`src/rtl/avalon_flash_csr.sv`:
```
// avalon_flash_csr
//   Avalon-MM slave register file for the flash controller. It decodes a
//   16-word register map, launches commands to the flash FSM with a start/ack
//   handshake, tracks completion and ack timeout, and raises a maskable
//   write-1-to-clear interrupt.
// Ports:
//   clk_i, rst_i        clock, synchronous active-low reset
//   avl_*               Avalon-MM slave (word offset, byte enables,
//                       one-cycle read latency, write-only waitrequest)
//   avl_irq_o           interrupt, |(IRQ_STAT & IRQ_EN)
//   mem_ry_byn_i        flash ready/busy, status only
//   mem_rdata_i         result data from the flash FSM, captured on done_i
//   mem_*_o             block/other address, transmit data, command code
//   start_o/ack_i       command request handshake
//   done_i              command completion pulse
module avalon_flash_csr #(
  parameter int DATA_W      = 16,
  parameter int BLK_W       = 7,
  parameter int OFS_W       = 16,
  parameter int CMD_W       = 4,
  parameter int NUM_CMD     = 8,
  parameter int ACK_TIMEOUT = 255,
  parameter logic [DATA_W-1:0] ID_VALUE = DATA_W'(16'hF1A5)
) (
  input  logic                clk_i,
  input  logic                rst_i,
  input  logic [3:0]          avl_addr_i,
  input  logic [DATA_W-1:0]   avl_wdata_i,
  input  logic [DATA_W/8-1:0] avl_byteenable_i,
  input  logic                avl_write_i,
  input  logic                avl_read_i,
  output logic [DATA_W-1:0]   avl_rdata_o,
  output logic                avl_rdatavalid_o,
  output logic                avl_waitrequest_o,
  output logic                avl_irq_o,
  input  logic                mem_ry_byn_i,
  input  logic [DATA_W-1:0]   mem_rdata_i,
  output logic [BLK_W-1:0]    mem_block_addr_o,
  output logic [OFS_W-1:0]    mem_other_addr_o,
  output logic [DATA_W-1:0]   mem_dq_o,
  output logic [CMD_W-1:0]    mem_code_o,
  output logic                start_o,
  input  logic                ack_i,
  input  logic                done_i
);

  localparam int NLANE = DATA_W / 8;
  localparam int CNT_W = $clog2(ACK_TIMEOUT);

  typedef enum logic [1:0] {
    ST_IDLE  = 2'd0,
    ST_ISSUE = 2'd1,
    ST_WAIT  = 2'd2
  } state_t;

  state_t            state_reg;
  logic [CNT_W-1:0]  cnt_reg;
  logic              start_reg;
  logic [CMD_W-1:0]  code_reg;
  logic [DATA_W-1:0] rx_reg;

  logic [BLK_W-1:0]  block_reg;
  logic [OFS_W-1:0]  other_reg;
  logic [DATA_W-1:0] tx_reg;
  logic [CMD_W-1:0]  cmd_reg;
  logic [3:0]        irq_en_reg;
  logic [3:0]        irq_stat_reg;
  logic              irq_reg;
  logic [DATA_W-1:0] rdata_reg;
  logic              rvalid_reg;

  // Byte-lane mask expanded from byteenable.
  logic [DATA_W-1:0] be_mask;
  generate
    for (genvar gi = 0; gi < NLANE; gi++) begin : g_lane
      assign be_mask[8*gi +: 8] = {8{avl_byteenable_i[gi]}};
    end
  endgenerate

  logic              busy;
  logic              guarded_addr;
  logic              wr_acc;
  logic              rd_acc;
  logic              unmapped_evt;
  logic [DATA_W-1:0] wdata_masked;
  logic [DATA_W-1:0] block_merged;
  logic [DATA_W-1:0] other_merged;
  logic [DATA_W-1:0] tx_merged;
  logic [DATA_W-1:0] cmd_merged;
  logic [DATA_W-1:0] en_merged;
  logic [CMD_W-1:0]  cmd_code;
  logic              cmd_legal;
  logic              cmd_wr;
  logic              launch;
  logic              tmo_hit;
  logic [3:0]        irq_set;
  logic [3:0]        irq_clr;
  logic [3:0]        irq_stat_next;
  logic [3:0]        irq_en_next;
  logic [DATA_W-1:0] rd_word;

  assign busy         = (state_reg != ST_IDLE);
  // Registers feeding an in-flight command must not change under it.
  assign guarded_addr = (avl_addr_i == 4'd1) || (avl_addr_i == 4'd2) ||
                        (avl_addr_i == 4'd3) || (avl_addr_i == 4'd6);
  assign avl_waitrequest_o = avl_write_i && busy && guarded_addr;
  assign wr_acc       = avl_write_i && !avl_waitrequest_o;
  // A read colliding with a write is dropped in favour of the write.
  assign rd_acc       = avl_read_i && !avl_write_i;
  assign unmapped_evt = ((avl_read_i || avl_write_i) && (avl_addr_i > 4'd8)) ||
                        (avl_read_i && avl_write_i);

  // Each writable register is merged at full bus width, then truncated.
  assign wdata_masked = avl_wdata_i & be_mask;
  assign block_merged = (DATA_W'(block_reg)  & ~be_mask) | wdata_masked;
  assign other_merged = (DATA_W'(other_reg)  & ~be_mask) | wdata_masked;
  assign tx_merged    = (tx_reg              & ~be_mask) | wdata_masked;
  assign cmd_merged   = (DATA_W'(cmd_reg)    & ~be_mask) | wdata_masked;
  assign en_merged    = (DATA_W'(irq_en_reg) & ~be_mask) | wdata_masked;

  assign cmd_code  = cmd_merged[CMD_W-1:0];
  assign cmd_legal = (cmd_code != '0) && (int'(cmd_code) < NUM_CMD);
  assign cmd_wr    = wr_acc && (avl_addr_i == 4'd6);
  assign launch    = cmd_wr && cmd_legal && (state_reg == ST_IDLE);
  assign tmo_hit   = (cnt_reg == CNT_W'(ACK_TIMEOUT - 1));

  // Set events win over a same-cycle clear.
  assign irq_set[0] = done_i && ((state_reg == ST_WAIT) ||
                                 ((state_reg == ST_ISSUE) && ack_i));
  assign irq_set[1] = cmd_wr && !cmd_legal;
  assign irq_set[2] = (state_reg == ST_ISSUE) && !ack_i && tmo_hit;
  assign irq_set[3] = unmapped_evt;
  assign irq_clr       = (wr_acc && (avl_addr_i == 4'd7)) ? wdata_masked[3:0] : 4'd0;
  assign irq_stat_next = (irq_stat_reg & ~irq_clr) | irq_set;
  assign irq_en_next   = (wr_acc && (avl_addr_i == 4'd8)) ? en_merged[3:0] : irq_en_reg;

  always_comb begin
    rd_word = '0;
    case (avl_addr_i)
      4'd0: rd_word = ID_VALUE;
      4'd1: rd_word = DATA_W'(block_reg);
      4'd2: rd_word = DATA_W'(other_reg);
      4'd3: rd_word = tx_reg;
      4'd4: rd_word = rx_reg;
      4'd5: rd_word = DATA_W'({state_reg, busy, mem_ry_byn_i});
      4'd6: rd_word = DATA_W'(cmd_reg);
      4'd7: rd_word = DATA_W'(irq_stat_reg);
      4'd8: rd_word = DATA_W'(irq_en_reg);
      default: rd_word = '0;
    endcase
  end

  // Command launch FSM.
  always_ff @(posedge clk_i) begin
    if (!rst_i) begin
      state_reg <= ST_IDLE;
      cnt_reg   <= '0;
      start_reg <= 1'b0;
      code_reg  <= '0;
      rx_reg    <= '0;
    end else begin
      case (state_reg)
        ST_IDLE: begin
          if (launch) begin
            state_reg <= ST_ISSUE;
            start_reg <= 1'b1;
            cnt_reg   <= '0;
            code_reg  <= cmd_code;
          end
        end
        ST_ISSUE: begin
          if (ack_i) begin
            start_reg <= 1'b0;
            if (done_i) begin
              rx_reg    <= mem_rdata_i;
              state_reg <= ST_IDLE;
            end else begin
              state_reg <= ST_WAIT;
            end
          end else if (tmo_hit) begin
            start_reg <= 1'b0;
            state_reg <= ST_IDLE;
          end else begin
            cnt_reg <= cnt_reg + 1'b1;
          end
        end
        ST_WAIT: begin
          if (done_i) begin
            rx_reg    <= mem_rdata_i;
            state_reg <= ST_IDLE;
          end
        end
        default: begin
          state_reg <= ST_IDLE;
          start_reg <= 1'b0;
        end
      endcase
    end
  end

  // Register file, interrupt block and read port.
  always_ff @(posedge clk_i) begin
    if (!rst_i) begin
      block_reg    <= '0;
      other_reg    <= '0;
      tx_reg       <= '0;
      cmd_reg      <= '0;
      irq_en_reg   <= '0;
      irq_stat_reg <= '0;
      irq_reg      <= 1'b0;
      rdata_reg    <= '0;
      rvalid_reg   <= 1'b0;
    end else begin
      if (wr_acc) begin
        case (avl_addr_i)
          4'd1: block_reg <= block_merged[BLK_W-1:0];
          4'd2: other_reg <= other_merged[OFS_W-1:0];
          4'd3: tx_reg    <= tx_merged;
          4'd6: cmd_reg   <= cmd_code;
          default: ;
        endcase
      end
      irq_en_reg   <= irq_en_next;
      irq_stat_reg <= irq_stat_next;
      irq_reg      <= |(irq_stat_next & irq_en_next);
      rvalid_reg   <= rd_acc;
      if (rd_acc) rdata_reg <= rd_word;
    end
  end

  assign avl_rdata_o      = rdata_reg;
  assign avl_rdatavalid_o = rvalid_reg;
  assign avl_irq_o        = irq_reg;
  assign mem_block_addr_o = block_reg;
  assign mem_other_addr_o = other_reg;
  assign mem_dq_o         = tx_reg;
  assign mem_code_o       = code_reg;
  assign start_o          = start_reg;

endmodule

```
`config.mk`:
```
export PLATFORM = asap7
export DESIGN_NAME = avalon_flash_csr
export DESIGN_NICKNAME = d
export VERILOG_FILES = /design/src/rtl/avalon_flash_csr.sv
export SDC_FILE = /design/constraint.sdc
export NUM_CORES = 1
export LEC_CHECK = 0
export ABC_AREA = 1
export BUFFER_PORTS_ARGS = -buffer_cell BUFx4_ASAP7_75t_R
export CAP_MARGIN = 20
export CELL_PAD_IN_SITES_DETAIL_PLACEMENT = 2
export CELL_PAD_IN_SITES_GLOBAL_PLACEMENT = 2
export CORE_MARGIN = 2.5
export CORE_UTILIZATION = 38
export CORNER = BC
export CTS_CLUSTER_SIZE = 14
export DETAILED_ROUTE_END_ITERATION = 12
export HOLD_SLACK_MARGIN = 12.0
export PLACE_DENSITY = 0.88
export SLEW_MARGIN = 20
export SYNTH_ARGS = -nofsm -noshare
export SYNTH_HDL_FRONTEND = slang
export SYNTH_SLANG_ARGS = --single-unit
```
`constraint.sdc`:
```
# times in ps, capacitances in fF
create_clock -name clk_i -period 450 [get_ports clk_i]
set_input_delay 45 -clock clk_i [delete_from_list [all_inputs] [get_ports clk_i]]
set_output_delay 45 -clock clk_i [all_outputs]
set_load 10 [all_outputs]
```
`asap7_excerpts/config.mk`:
```
# From asap7/config.mk (excerpt)
# The design's config.mk overrides what is set with ?=.
export DONT_USE_CELLS          = *x1p*_ASAP7* *xp*_ASAP7*
export DONT_USE_CELLS          += SDF* ICG*
export MIN_ROUTING_LAYER       ?= M2
export MIN_CLK_ROUTING_LAYER   ?= M4
export MAX_ROUTING_LAYER       ?= M7
```
`asap7_excerpts/tech.lef`:
```
# From asap7/lef/asap7_tech_1x_201209.lef (excerpt)
LAYER M1
  TYPE ROUTING ;
  DIRECTION VERTICAL ;
  PITCH 0.036 ;
  WIDTH 0.018 ;
END M1
LAYER M2
  TYPE ROUTING ;
  DIRECTION HORIZONTAL ;
  WIDTH 0.018 ;
  PITCH 0.045 0.036 ;
END M2
LAYER M3
  TYPE ROUTING ;
  DIRECTION VERTICAL ;
  PITCH 0.036 ;
  WIDTH 0.018 ;
END M3
LAYER M4
  TYPE ROUTING ;
  DIRECTION HORIZONTAL ;
  PITCH 0.048 ;
  WIDTH 0.024 ;
END M4
LAYER M5
  TYPE ROUTING ;
  DIRECTION VERTICAL ;
  PITCH 0.048 ;
  WIDTH 0.024 ;
END M5
LAYER M6
  TYPE ROUTING ;
  DIRECTION HORIZONTAL ;
  PITCH 0.064 ;
  WIDTH 0.032 ;
END M6
LAYER M7
  TYPE ROUTING ;
  DIRECTION VERTICAL ;
  PITCH 0.064 ;
  WIDTH 0.032 ;
  TYPE ROUTING ;
  DIRECTION VERTICAL ;
END M7
# From asap7/lef/asap7sc7p5t_28_R_1x_220121a.lef (excerpt)
SITE asap7sc7p5t
  CLASS CORE ;
  SIZE 0.054 BY 0.270 ;
END asap7sc7p5t
```
`asap7_excerpts/setRC.tcl`:
```
# From asap7/setRC.tcl (excerpt)
# kohm/um and fF/um, for estimates until the routed wires are extracted.
set_layer_rc -layer M2 -resistance 4.62311E-02 -capacitance 1.84542E-01
set_layer_rc -layer M3 -resistance 3.63251E-02 -capacitance 1.53955E-01
set_layer_rc -layer M4 -resistance 2.03083E-02 -capacitance 1.89434E-01
set_layer_rc -layer M5 -resistance 1.93005E-02 -capacitance 1.71593E-01
set_layer_rc -layer M6 -resistance 1.18619E-02 -capacitance 1.76146E-01
set_layer_rc -layer M7 -resistance 1.25311E-02 -capacitance 1.47030E-01
set_wire_rc -signal -resistance 3.23151E-02 -capacitance 1.73323E-01
set_wire_rc -clock -resistance 5.13971E-02 -capacitance 1.44549E-01
```
`asap7_excerpts/cells.lib`:
```
/* An excerpt, not the whole library; the values are those that the flow read. It holds, for a
   selection of cell families, the type with the most total area after synthesis of run 1. It also
   covers part of the worst setup path after layout of run 1. Some of that path's arcs have their
   delay table, with only the index points near the path's slews and loads. Units and nominal
   conditions, the same in each file, are given once. Other cells, attributes and tables are
   omitted. */
/* asap7/lib/NLDM/asap7sc7p5t_AO_RVT_FF_nldm_211120.lib.gz */
library (asap7sc7p5t_AO_RVT_FF_nldm_211120) {
  delay_model : table_lookup;
  capacitive_load_unit (1,ff);
  leakage_power_unit : "1pW";
  time_unit : "1ps";
  voltage_unit : "1V";
  input_threshold_pct_fall : 50;
  input_threshold_pct_rise : 50;
  nom_temperature : 0;
  nom_voltage : 0.77;
  output_threshold_pct_fall : 50;
  output_threshold_pct_rise : 50;
  slew_lower_threshold_pct_fall : 10;
  slew_lower_threshold_pct_rise : 10;
  slew_upper_threshold_pct_fall : 90;
  slew_upper_threshold_pct_rise : 90;
  operating_conditions (PVT_0P77V_0C) {
    process : 1;
    temperature : 0;
    voltage : 0.77;
  }
  cell (AOI21x1_ASAP7_75t_R) {
    area : 0.11664;
    leakage_power () {
      value : 80.7926;
    }
    pin (Y) {
      direction : output;
      function : "(!A1 * !B) + (!A2 * !B)";
    }
    pin (A1) {
      direction : input;
      capacitance : 1.23979;
    }
    pin (A2) {
      direction : input;
      capacitance : 1.08977;
    }
    pin (B) {
      direction : input;
      capacitance : 1.24162;
    }
  }
}
/* asap7/lib/NLDM/asap7sc7p5t_INVBUF_RVT_FF_nldm_220122.lib.gz */
library (asap7sc7p5t_INVBUF_RVT_FF_nldm_211120) {
  lu_table_template (delay_template_7x7_x1) {
    variable_1 : input_net_transition;
    variable_2 : total_output_net_capacitance;
  }
  cell (INVx1_ASAP7_75t_R) {
    area : 0.04374;
    leakage_power () {
      value : 32.6162;
    }
    pin (Y) {
      direction : output;
      function : "!A";
      timing () {
        related_pin : "A";
        timing_sense : negative_unate;
        timing_type : combinational;
        cell_rise (delay_template_7x7_x1) {
          index_1 ("20, 40, 80");
          index_2 ("2.88, 5.76, 11.52, 23.04, 46.08");
          values ( \
            "16.0743, 23.6779, 38.7117, 68.7532, 129.057", \
            "21.4407, 30.6086, 45.8807, 76.0423, 136.01", \
            "28.861, 41.2033, 59.6935, 89.9615, 149.886" \
          );
        }
        cell_fall (delay_template_7x7_x1) {
          index_1 ("20, 40, 80");
          index_2 ("1.44, 2.88");
          values ( \
            "10.1602, 14.3589", \
            "13.0167, 18.6943", \
            "16.525, 24.021" \
          );
        }
      }
    }
    pin (A) {
      direction : input;
      capacitance : 0.683716;
    }
  }
}
/* asap7/lib/NLDM/asap7sc7p5t_OA_RVT_FF_nldm_211120.lib.gz */
library (asap7sc7p5t_OA_RVT_FF_nldm_211120) {
  lu_table_template (delay_template_7x7_x1) {
    variable_1 : input_net_transition;
    variable_2 : total_output_net_capacitance;
  }
  cell (OA211x2_ASAP7_75t_R) {
    area : 0.11664;
    pin (Y) {
      direction : output;
      function : "(A1 * B * C) + (A2 * B * C)";
      timing () {
        related_pin : "A2";
        timing_sense : positive_unate;
        timing_type : combinational;
        cell_rise (delay_template_7x7_x1) {
          index_1 ("160, 320");
          index_2 ("1.44, 2.88");
          values ( \
            "39.4536, 42.5448", \
            "46.9793, 50.5688" \
          );
        }
      }
    }
    pin (A1) {
      direction : input;
      capacitance : 0.541166;
    }
    pin (A2) {
      direction : input;
      capacitance : 0.570419;
    }
    pin (B) {
      direction : input;
      capacitance : 0.437017;
    }
    pin (C) {
      direction : input;
      capacitance : 0.447261;
    }
  }
  cell (OA21x2_ASAP7_75t_R) {
    area : 0.10206;
    leakage_power () {
      value : 118.393;
    }
    pin (Y) {
      direction : output;
      function : "(A1 * B) + (A2 * B)";
    }
    pin (A1) {
      direction : input;
      capacitance : 0.618357;
    }
    pin (A2) {
      direction : input;
      capacitance : 0.64849;
    }
    pin (B) {
      direction : input;
      capacitance : 0.636321;
    }
  }
}
/* asap7/lib/NLDM/asap7sc7p5t_SIMPLE_RVT_FF_nldm_211120.lib.gz */
library (asap7sc7p5t_SIMPLE_RVT_FF_nldm_250407) {
  lu_table_template (delay_template_7x7) {
    variable_1 : input_net_transition;
    variable_2 : total_output_net_capacitance;
  }
  cell (AND3x1_ASAP7_75t_R) {
    area : 0.08748;
    pin (Y) {
      direction : output;
      function : "(A * B * C)";
      timing () {
        related_pin : "A";
        timing_sense : positive_unate;
        timing_type : combinational;
        cell_rise (delay_template_7x7) {
          index_1 ("20, 40, 80");
          index_2 ("1.44, 2.88");
          values ( \
            "22.4517, 26.9087", \
            "25.891, 30.4629", \
            "30.7526, 35.2763" \
          );
        }
      }
    }
    pin (A) {
      direction : input;
      capacitance : 0.653322;
    }
    pin (B) {
      direction : input;
      capacitance : 0.612447;
    }
    pin (C) {
      direction : input;
      capacitance : 0.645417;
    }
  }
  cell (NAND2x1_ASAP7_75t_R) {
    area : 0.08748;
    cell_leakage_power : 73.0228;
    leakage_power () {
      value : 73.0228;
    }
    pin (Y) {
      direction : output;
      function : "(!A) + (!B)";
    }
    pin (A) {
      direction : input;
      capacitance : 1.07898;
    }
    pin (B) {
      direction : input;
      capacitance : 1.08055;
    }
  }
  cell (NOR2x1_ASAP7_75t_R) {
    area : 0.08748;
    pin (Y) {
      direction : output;
      function : "(!A * !B)";
      timing () {
        related_pin : "B";
        timing_sense : negative_unate;
        timing_type : combinational;
        cell_fall (delay_template_7x7) {
          index_1 ("20, 40");
          index_2 ("1.44, 2.88, 5.76, 11.52");
          values ( \
            "11.4265, 15.6103, 22.5113, 35.9617", \
            "14.5169, 20.0074, 28.5541, 42.3803" \
          );
        }
      }
    }
    pin (A) {
      direction : input;
      capacitance : 1.08944;
    }
    pin (B) {
      direction : input;
      capacitance : 1.10419;
    }
  }
}
/* asap7/lib/NLDM/asap7sc7p5t_SEQ_RVT_FF_nldm_220123.lib */
library (asap7sc7p5t_SEQ_RVT_FF_nldm_220123) {
  lu_table_template (delay_template_7x7) {
    variable_1 : input_net_transition;
    variable_2 : total_output_net_capacitance;
  }
  cell (DFFHQNx1_ASAP7_75t_R) {
    area : 0.2916;
    leakage_power () {
      value : 150.698;
    }
    pin (QN) {
      direction : output;
      function : "IQN";
      timing () {
        related_pin : "CLK";
        timing_sense : non_unate;
        timing_type : rising_edge;
        cell_fall (delay_template_7x7) {
          index_1 ("20, 40");
          index_2 ("2.88, 5.76");
          values ( \
            "45.8049, 54.6668", \
            "49.7248, 58.5865" \
          );
        }
      }
    }
    pin (CLK) {
      direction : input;
      capacitance : 0.52201;
    }
    pin (D) {
      direction : input;
      capacitance : 0.62135;
    }
    ff (IQN,IQNN) {
      clocked_on : "CLK";
      next_state : "!D";
    }
  }
}
```
# == After elaboration in Yosys (flattened, before gate mapping) ==
# Index checks and enable logic that the tools add are counted.
# word_totals
memories,0
register_bits,100
ram_bits,0
latch_bits,0
mem_bits_ro,0
word_cells,114
output_inout_bits,63
# op_classes
bitwise,17
shifts,0
n_mux,20
n_eq_ne,17
add_sub_neg,1
reduce_logical,43
div,0
n_lt_le_gt_ge,2
multipliers,0
# ops
op,count
16-bit one-hot mux with 9 select lines,1
16-bit AND,3
16-bit two-way mux,2
16-bit OR,2
16-bit one-hot mux with 2 select lines,1
8-bit two-way mux,3
1-bit logical AND,17
4-bit AND,4
"4-bit by 3-bit == test with 1-bit output, second input constant",4
16-bit inverter,1
8-bit one-hot mux with 2 select lines,1
4-bit OR,3
2-bit AND reduction,6
2-bit two-way mux,5
"2-bit != test, second input constant",5
"8-bit by 1-bit adder with 8-bit output, second input constant",1
"4-bit by 2-bit == test with 1-bit output, second input constant",2
"8-bit == test, second input constant",1
4-bit two-way mux,2
7-bit AND,1
7-bit OR,1
1-bit logical OR,6
2-bit one-hot mux with 3 select lines,1
3-bit AND reduction,2
other kinds (18),25

# == Longest topological paths before layout ==
# Gate-level depths: netlist of run 1.
# logic_depth
depth_word,14
depth_mapped,12
mapped_depth_nobuf,10

# == Least setup slack after synthesis of run 1 ==
# Ideal clock, no wire load.
# synth_timing
path_kind,input-to-reg
from,input avl_addr_i[1]
to,register cnt_reg[7]
arrival_time_ps,212.2
cell_stages,11
slack_ps,226.4
path_buffers,1
setup_time_ps,11.4
cell_sequence,BUFx6f > INVx5 > NOR2x2 > NAND2x2 > OR4x2 > INVx4 > NAND2x2 > NAND2x2 > NAND2x1 > XOR2x2 > NOR2x2
# synth_via
elab_chain_len,12
elab_cells_between_ends,15
# synth_rtl
item,line_no,rtl
start: declaration,27,"input logic [3:0] avl_addr_i,"
4-bit by 1-bit == test with 1-bit output / 4-bit by 2-bit == test with 1-bit output (equally long branches),104,assign guarded_addr = (avl_addr_i == 4'd1) || (avl_addr_i == 4'd2) ||
1-bit logical OR (2 in a row),104,
1-bit logical OR,105,(avl_addr_i == 4'd3) || (avl_addr_i == 4'd6);
1-bit logical AND,106,assign avl_waitrequest_o = avl_write_i && busy && guarded_addr;
1-bit zero test,107,assign wr_acc = avl_write_i && !avl_waitrequest_o;
1-bit logical AND,107,
1-bit logical AND (*),123,assign cmd_wr = wr_acc && (avl_addr_i == 4'd6);
1-bit logical AND (*) (2 in a row),124,assign launch = cmd_wr && cmd_legal && (state_reg == ST_IDLE);
2-bit != test (no source line) (*),--,
4-bit AND reduction (no source line) (*),--,
end signal: assignment,184,cnt_reg <= cnt_reg + 1'b1;
end: declaration,57,logic [CNT_W-1:0] cnt_reg;
# Every way passes the cells marked *; elsewhere a longest branch is shown, timed or not.
# A chain may end at the register's enable or synchronous reset.

# == Final worst setup path of run 1 ==
# layout_timing
from,register state_reg[0]
to,register rx_reg[11]
# layout_via
elab_chain_len,3
elab_cells_between_ends,6
# layout_rtl
item,line_no,rtl
start: declaration,56,state_t state_reg;
start signal: assignment,156,state_reg <= ST_IDLE;
start signal: assignment,165,state_reg <= ST_ISSUE;
start signal: assignment,176,state_reg <= ST_IDLE;
2-bit by 1-bit == test with 1-bit output / 2-bit == test (equally long branches),162,case (state_reg)
2-bit != test (no source line) / 2-bit nonzero test (equally long branches),--,
2-bit AND reduction (no source line),--,
end signal: assignment,175,rx_reg <= mem_rdata_i;
end signal: assignment,189,rx_reg <= mem_rdata_i;
end: declaration,60,logic [DATA_W-1:0] rx_reg;
# Parallel ways exist; a longest one is shown, timed or not.

# == Cells and area after synthesis of run 1, for the excerpt's cell types ==
# synth_cells_by_type
cell_type,count,area_um2
DFFHQNx1,100,29.160
OA21x2,73,7.450
NAND2x1,73,6.386
INVx1,116,5.074
OA211x2,41,4.782
AOI21x1,26,3.033
NOR2x1,33,2.887
AND3x1,14,1.225
types not in the excerpt (29),115,13.049
total,591,73.046

# == Worst setup path after layout of run 1, arc by arc ==
# With extracted wires. A load is pins plus wire; the timer also models wire resistance, so a delay can differ from the table's value at that load.
# layout_path_start
path_kind,reg-to-reg
launch_clock_arrival_ps,48.7
# layout_path_arcs
cell_type,arc,edges,wire_delay_in_ps,in_slew_ps,load_cap_fF,cell_delay_ps
DFFHQNx1,CLK->QN,rise->fall,0.0,21.2,5.24,53.2
INVx1,A->Y,fall->rise,0.4,37.3,2.95,20.8
AND3x1,A->Y,rise->rise,0.4,26.5,2.61,27.1
INVx1,A->Y,rise->fall,0.3,20.7,2.66,13.7
OAI21x1,B->Y,fall->rise,0.2,17.9,2.27,10.3
NOR2x1,B->Y,rise->fall,0.4,20.8,4.40,19.0
INVx1,A->Y,fall->rise,0.9,28.2,28.78,83.8
OA211x2,A2->Y,rise->rise,7.8,184.7,0.76,39.1
# layout_path_end
arrival_time_ps,325.9
required_ps,491.0
slack_ps,165.1

==> impl_results.md, run 1 <==
- Worst slew pin tran: approximately 180 ps
- Global Route Usage Sum: between 6 and 7%
- CP most frequent cell: INVx1
- M3 Usage GRT: between 10 and 15%
- RSZ-0062 raised after global routing: no
- ANT cells: 0
- CTS max path bufs: 2
- Cell Area, Synth: around 73 µm²
- Worst skew pair latency: 51 ps
- Avg Vias per Cell: between 6 and 7
- Setup TNS: 0 ps
- Global-route wire length before repair: around 3.1 mm
- Die area: approximately 360 µm²
- DRC Markers: 0
- Maximum vdd drop: ~2 mV
- Power Density: 7488 nW/µm²
- YS warnings: 1
- Fin nets: ~740
- Critical-path cell list: INVx1 > AND3x1 > INVx1 > OAI21x1 > NOR2x1 > INVx1 > OA211x2
- Buffers on Ports: 107
- Die Ht: approximately 19 µm
- Final setup viols: 0
- HPWL Detailed: roughly 1.6 mm
- Die outline width: 18.86 µm
- Drt total wl: approximately 2.1 mm
- CP top delay family: buffers and inverters
- Worst hold path class: in -> reg
- DR WL/cell: roughly 2.6 µm
- Layout cell share with drive strength beyond 1: ~39%
- Bufs and invs on worst path: 3
- Max Slew Vio Count: 0
- Worst-path clk slew: 21 ps
- Mapped Avg Cell Area: 0.1236 µm²
- Max Clock Skew: approximately 4 ps
- Vias: ~5,500
- Pre-CTS WS: approximately 150 ps
- Tcrit/Tclk final: between 60% and 70%
- Final Hold Viols: 0
- Worst R2R Setup Slack: approximately 170 ps
- Slew margin rel.: between 40% and 50%
- Worst path slowest cell: INVx1
- Synth-to-Final Area Change: 19.86%
- Mapped Cells: 591
- Global Route M2 Usage: 13.29%
- CP arrival: 326 ps
- Largest fanout on the critical path: 30
- CTS tree: built
- Tmin final: 284.9 ps
- Antenna Nets Post-Route: 0
- Final instance area: approximately 88 µm²
- Fmax: 3509 MHz
- Syn nets: roughly 640
- # rows: 50
- Largest net degree at the start of global routing: 75
- Post-synthesis cell type count: 37
- Final setup margin: about 170 ps
- Crit Path Category: reg -> reg
- Req. time, crit path: between 400 and 500 ps
- IO Pins: between 100 and 150
- Core Area: 186.6 µm²
- Total grt overflow: 0
- GR Layer Usage M4: under 10%
- Max Cap Viol: 0
- Critical path endpoint category: flip-flop
- Startpoint types: flip-flop
- H-tree levels: 3
- Yosys reg bits: 100
- Final Util: 46.91%
- Static leakage power: approximately 58 nW
- Sequential area share after synthesis: between 30% and 40%
- GP Congestion: roughly 0.56
- CTS root buf: BUFx4
- Setup Fix Bufs, Post-CTS: 0
- Cell Area, Placed: between 80 and 90 µm²
- Number of global-route vias before repair: 5,600
- Max stage delay on crit path: approximately 84 ps
- # clock sinks: 100
- Top Usage Layer GRT: M3
- DRT Pass-1 Iters: 4
- CTS Buf Count: 9
- Most frequent cells in the layout: INVx1, BUFx4, DFFHQNx1, NAND2x1, OA21x2
- Initial Utilization: between 30% and 40%
- Total power draw: about 0.66 mW
- Status: finished, final reports clean
- Initial DRC count: 84
## per-layer routing
layer	vias up	wire length, µm
M7	-	0
M1	2140	-
M2	3022	746
M5	0	95
M4	74	207
M3	243	1022
M6	0	0
## synthesized netlist by cell type (all sizes together)
master	number	area share, %
INV	121	7.5
DFFHQN	100	40
NAND2	76	9.3
OA21	73	10
OA211	41	6.5
NOR2	37	4.8
AOI21	26	4.2
BUF	24	2.6
AO21	22	2.6
AND3	14	1.7
AND2	12	1.7
AOI221	8	2.2
OAI21	6	0.96
NAND3	5	1.3
OR4	5	0.72
AND4	4	0.56
AOI22	4	0.80
OAI22	3	0.60
AO221	2	0.40
OA22	2	0.40
AND5	1	0.16
AO32	1	0.16
AOI211	1	0.24
MAJ	1	0.18
OR3	1	0.12
XOR2	1	0.22
## path summary, 6_finish.rpt
kind	from	end	cells after the start
setup / recovery	state_reg[0]$_SDFFE_PN0P_	rx_reg[11]$_SDFFE_PN0P_	7
hold / removal	avl_wdata_i[3]	mem_other_addr_o[3]$_SDFFE_PN0P_	2
setup reg to reg	state_reg[0]$_SDFFE_PN0P_	rx_reg[11]$_SDFFE_PN0P_	7
hold reg to reg	cnt_reg[2]$_SDFFE_PN0P_	cnt_reg[2]$_SDFFE_PN0P_	1
## repair_timing
item                                   4_1_cts  5_1_grt
gates resized for setup                      0        0
hold buffers                                 6        1
endpoints found under the hold margin       12        1
## power breakdown
| part | internal (mW) | leakage, nW | switching (mW) | total (mW) |
|---|---|---|---|---|
| registers | 0.341 | 16.4 | 0.00358 | 0.345 |
| clock network | 0.0940 | 1.49 | 0.116 | 0.210 |
| logic | 0.0395 | 39.9 | 0.0610 | 0.100 |
| total | 0.475 | 57.8 | 0.181 | 0.656 |
## logic make-up (layout without fill, tap and decap cells)
group / count (synthesis) / count (layout) / share of synthesized area (%)
AO/OA/AOI/OAI: 189 / 189 / 29.32
AND/OR/NAND/NOR: 155 / 155 / 20.28
XOR/XNOR: 1 / 1 / 0.2196
adder cells (fa/ha/maj): 1 / 1 / 0.1796
buffers and inverters: 145 / 252 / 10.08
flip-flops: 100 / 100 / 39.92
## through the flow
stage | hold slack (ps) | instances
after floorplan | 35.13 | 591
after global placement | 36.09 | 775
after detailed placement | 36.26 | 776
after CTS | 12.42 | 797
after global routing | 13.31 | 798
final | 16.26 | 798
## final cells by class
| type | count | area (µm²) |
|---|---|---|
| fill | 1263 | 99.07 |
| inverter | 121 | 5.453 |
| multi-input combinational | 346 | 36.52 |
| sequential | 100 | 29.16 |
| clock inverter | 2 | 0.1750 |
| timing repair buffer | 116 | 11.66 |
| tap | 100 | 2.916 |
| clock buffer | 13 | 1.662 |
Note: power is estimated with default switching activity, not from simulation.
==> run 2: changes to the inputs <==
Settings changed: ABC_AREA 1 to 0, CORE_UTILIZATION 38 to 32, PLACE_DENSITY 0.88 to 0.79.
Clock period 450 ps to 260 ps, I/O delays scaled along.
==> impl_results.md, run 2 <==
- Power Density: 13,930 nW/µm² (+86%)
- IO Pins: 108 (unchanged)
- CTS Buf Count: 9 (unchanged)
- Startpoint types: flip-flop
- Filler cell count: 1,311 (+3.8%)
- GP Congestion: 0.5514 (-1.6%)
- GR Layer Usage M4: 2.623% (-0.83 points)
- Slew margin rel.: 49.72% (+7.5 points)
- Status: finished, final reports clean
- Max Cap Viol: 0 (unchanged)
- Critical Path Stages: 4 (-3)
- Largest fanout on the critical path: 8 (-73%)
- R2R Path Start: cnt_reg[4]$_SDFFE_PN0P_
- Final Hold Viols: 0 (unchanged)
- Top Usage Layer GRT: M3
- Mapped Avg Cell Area: 0.1281 µm² (+3.6%)
- Worst hold path depth: 4 (+2)
- Global Route Usage Sum: 6.525% (-0.40 points)
- Area contributors post-synth: DFFHQNx1, OA211x2, NAND2x1
- CP arrival: 207 ps (-119 ps)
- CTS max path bufs: 2 (unchanged)
- Syn nets: 593 (-6.8%)
- Req. time, crit path: 234 ps (-257 ps)
- Sequential area share after synthesis: 41.55% (+1.6 points)
- CTS tree: built
- Setup Fix Bufs, Post-CTS: 0 (unchanged)
- Hold_buf cts: 66 (+60)
- Most frequent cells in the layout: BUFx4, DFFHQNx1, INVx1, NAND2x1, OA211x2
- Cell Area, Placed: 81.62 µm² (-4.2%)
- Largest area contributor in the netlist: DFFHQNx1
- Critical-path cell list: NAND2x1 > AND3x1 > OA21x2 > BUFx4
- ANT cells: 0 (unchanged)
- CTS root buf: BUFx4
- Predominant post-synthesis flop cell: DFFHQNx1
- Buffers on Ports: 107 (unchanged)
- M3 WL post-DR: 1.046 mm (+2.3%)
- Worst R2R Path Depth: 6 (-1)
- Max stage delay on crit path: 60 ps (-24 ps)
- Post-CTS sizing: 0 (unchanged)
- Final Util: 41.54% (-5.4 points)
- Fmax: roughly 4300 MHz
- Die outline width: 19.81 µm (+5.0%)
- Crit Path Category: reg -> out
- Total power draw: 1.244 mW (+90%)
- Global-route wire length before repair: 3.188 mm (+1.8%)
- Worst hold path class: in -> reg
- Largest net degree at the start of global routing: 85 (+13%)
- Critical path endpoint category: primary output
- Setup TNS: 0 ps (unchanged)
- Total grt overflow: 0 (unchanged)
- Global Route M2 Usage: 13.29% (about the same)
- FFs w/ async S/R, synth: 0% (unchanged)
- Yosys reg bits: 100 (unchanged)
- Initial Utilization: 32.65% (-6.5 points)
- Fin nets: 744 (+0.68%)
- Initial DRC count: 131 (+56%)
- H-tree levels: 3 (unchanged)
- Tcrit/Tclk final: between 80% and 90%
- RR Endpoint: cnt_reg[6]$_SDFFE_PN0P_
- Worst path slowest cell: DFFHQNx1
- Hold Worst Slack: 16.07 ps (-0.1922 ps)
- Static leakage power: 57.25 nW (-0.93%)
- Avg Vias per Cell: 7.001 (+2.0%)
- Count leader, synth: DFFHQNx1
- DRC Markers: 0 (unchanged)
- Hold Crit Endpoint: irq_en_reg[0]$_SDFF_PN0_
- M2 Routed Length: 826 µm (+11%)
- Synth-to-Final Area Change: 27.24%
- Share of the synthesized area in the top cell type: 41.55% (+1.6 points)
- Mapped Cells: 548 (-7.3%)
- Drt total wl: 2.159 mm (+4.2%)
- Commonest cells in the netlist: DFFHQNx1, INVx1, NAND2x1, OA211x2, BUFx2
- Worst slew pin tran: 160.9 ps (-23.93 ps)
- Die Ht: 19.81 µm (+5.0%)
- Worst skew pair latency: 51 ps (about the same)
- Bufs and invs on worst path: 1 (-2)
- DRT Pass-1 Iters: 3 (-1)
- YS warnings: 1 (unchanged)
- Maximum vdd drop: 3.561 mV (+79%)
- Number of global-route vias before repair: 5,545 (-0.98%)
- Cell Area, Synth: 70.17 µm² (-3.9%)
- RSZ-0062 raised after global routing: no
- M3 Usage GRT: 13.44% (-0.99 points)
- Max Slew Vio Count: 0 (unchanged)
- CP top delay family: flip-flops
- DR WL/cell: 2.659 µm (+2.5%)
- Worst R2R Setup Slack: 30 ps (-135 ps)
- Layout cell share with drive strength beyond 1: 46.59% (+7.2 points)
- Core Area: 214.9 µm² (+15%)
- Commonest non-fill, non-tap cell in the layout: BUFx4
- Die area: 392.4 µm² (+10%)
- Final setup viols: 0 (unchanged)
- Antenna Nets Post-Route: 0 (unchanged)
- Hold_sp: avl_wdata_i[0]
- # rows: 54 (+8.0%)
- Max Clock Skew: 3.874 ps (-0.1353 ps)
- Vias: 5,685 (+3.8%)
- Worst-path clk slew: 23 ps (+2 ps)
- Tmin final: 233.3 ps
- # clock sinks: 100 (unchanged)
- Post-synthesis cell type count: 35 (-5.4%)
- HPWL Detailed: 1.585 mm (-1.0%)
- Final instance area: 89.29 µm² (+2.0%)
- M4 WL: 166 µm (-20%)
==> run 2: cell count changes after synthesis, sizes merged, moves of 5 or more <==
cell / before / now
OA222: 0 / 8
OAI22: 3 / 10
AOI221: 8 / 3
OA211: 41 / 76
NAND3: 5 / 0
OR3: 1 / 22
BUF: 24 / 43
INV: 121 / 84
OA21: 73 / 16
AOI21: 26 / 10
NOR2: 37 / 17
==> run 2: worst max-delay path by stage <==
stage	start	endpoint	slack, ps
2_1_floorplan	cnt_reg[4]$_SDFFE_PN0P_	cnt_reg[1]$_SDFFE_PN0P_	36
3_3_place_gp	cnt_reg[4]$_SDFFE_PN0P_	cnt_reg[1]$_SDFFE_PN0P_	33
3_5_place_dp	cnt_reg[4]$_SDFFE_PN0P_	cnt_reg[1]$_SDFFE_PN0P_	29
4_1_cts	state_reg[0]$_SDFFE_PN0P_	avl_waitrequest_o	26
5_1_grt	state_reg[0]$_SDFFE_PN0P_	avl_waitrequest_o	19
6_report	state_reg[0]$_SDFFE_PN0P_	avl_waitrequest_o	27
==> run 2: cell families (layout without fill, tap and decap cells) <==
group,after synthesis,in the layout,share of synthesized area (%)
buffers and inverters,127,283,10.33
DFF,100,100,41.55
AOI/OAI and AO/OA,156,156,26.80
and+or+nand+nor,165,165,21.32
==> run 2: tightest hold or removal path, delay by kind of cell <==
family / cells / cell delay [ps]
buf+inv: 2 / 32
compound gates: 1 / 8
simple gates: 1 / 11
==> run 2: power by group <==
part | switching (mW) | leakage (nW) | internal, mW | total (mW)
registers | 0.00771 | 16.4 | 0.589 | 0.597
clock network | 0.217 | 2.38 | 0.255 | 0.472
logic | 0.0958 | 38.4 | 0.0790 | 0.175
==> run 2: cell type report <==
| class | instances | area (µm²) | area share [%] |
|---|---|---|---|
| clock inverters | 3 | 0.5103 | 0.5715 |
| inverters | 84 | 3.689 | 4.131 |
| well taps | 108 | 3.149 | 3.527 |
| multi-input cells | 321 | 33.77 | 37.82 |
| flip-flops and latches | 100 | 29.16 | 32.66 |
| repair buffers | 183 | 16.66 | 18.66 |
| clock buffers | 13 | 2.347 | 2.629 |
==> run 2: routing by layer <==
| layer | vias up | share of wire, % |
|---|---|---|
| M1 | 2184 | - |
| M2 | 3161 | 38 |
| M3 | 254 | 48 |
| M4 | 86 | 7.7 |
| M5 | 0 | 5.5 |
| M6 | 0 | 0 |
| M7 | - | 0 |
==> run 2: stage by stage <==
stage	setup WS, ps	std cells
2_1_floorplan	36.30	548
3_3_place_gp	32.64	730
3_5_place_dp	29.33	730
4_1_cts	26.03	812
5_1_grt	18.78	812
6_report	26.69	812
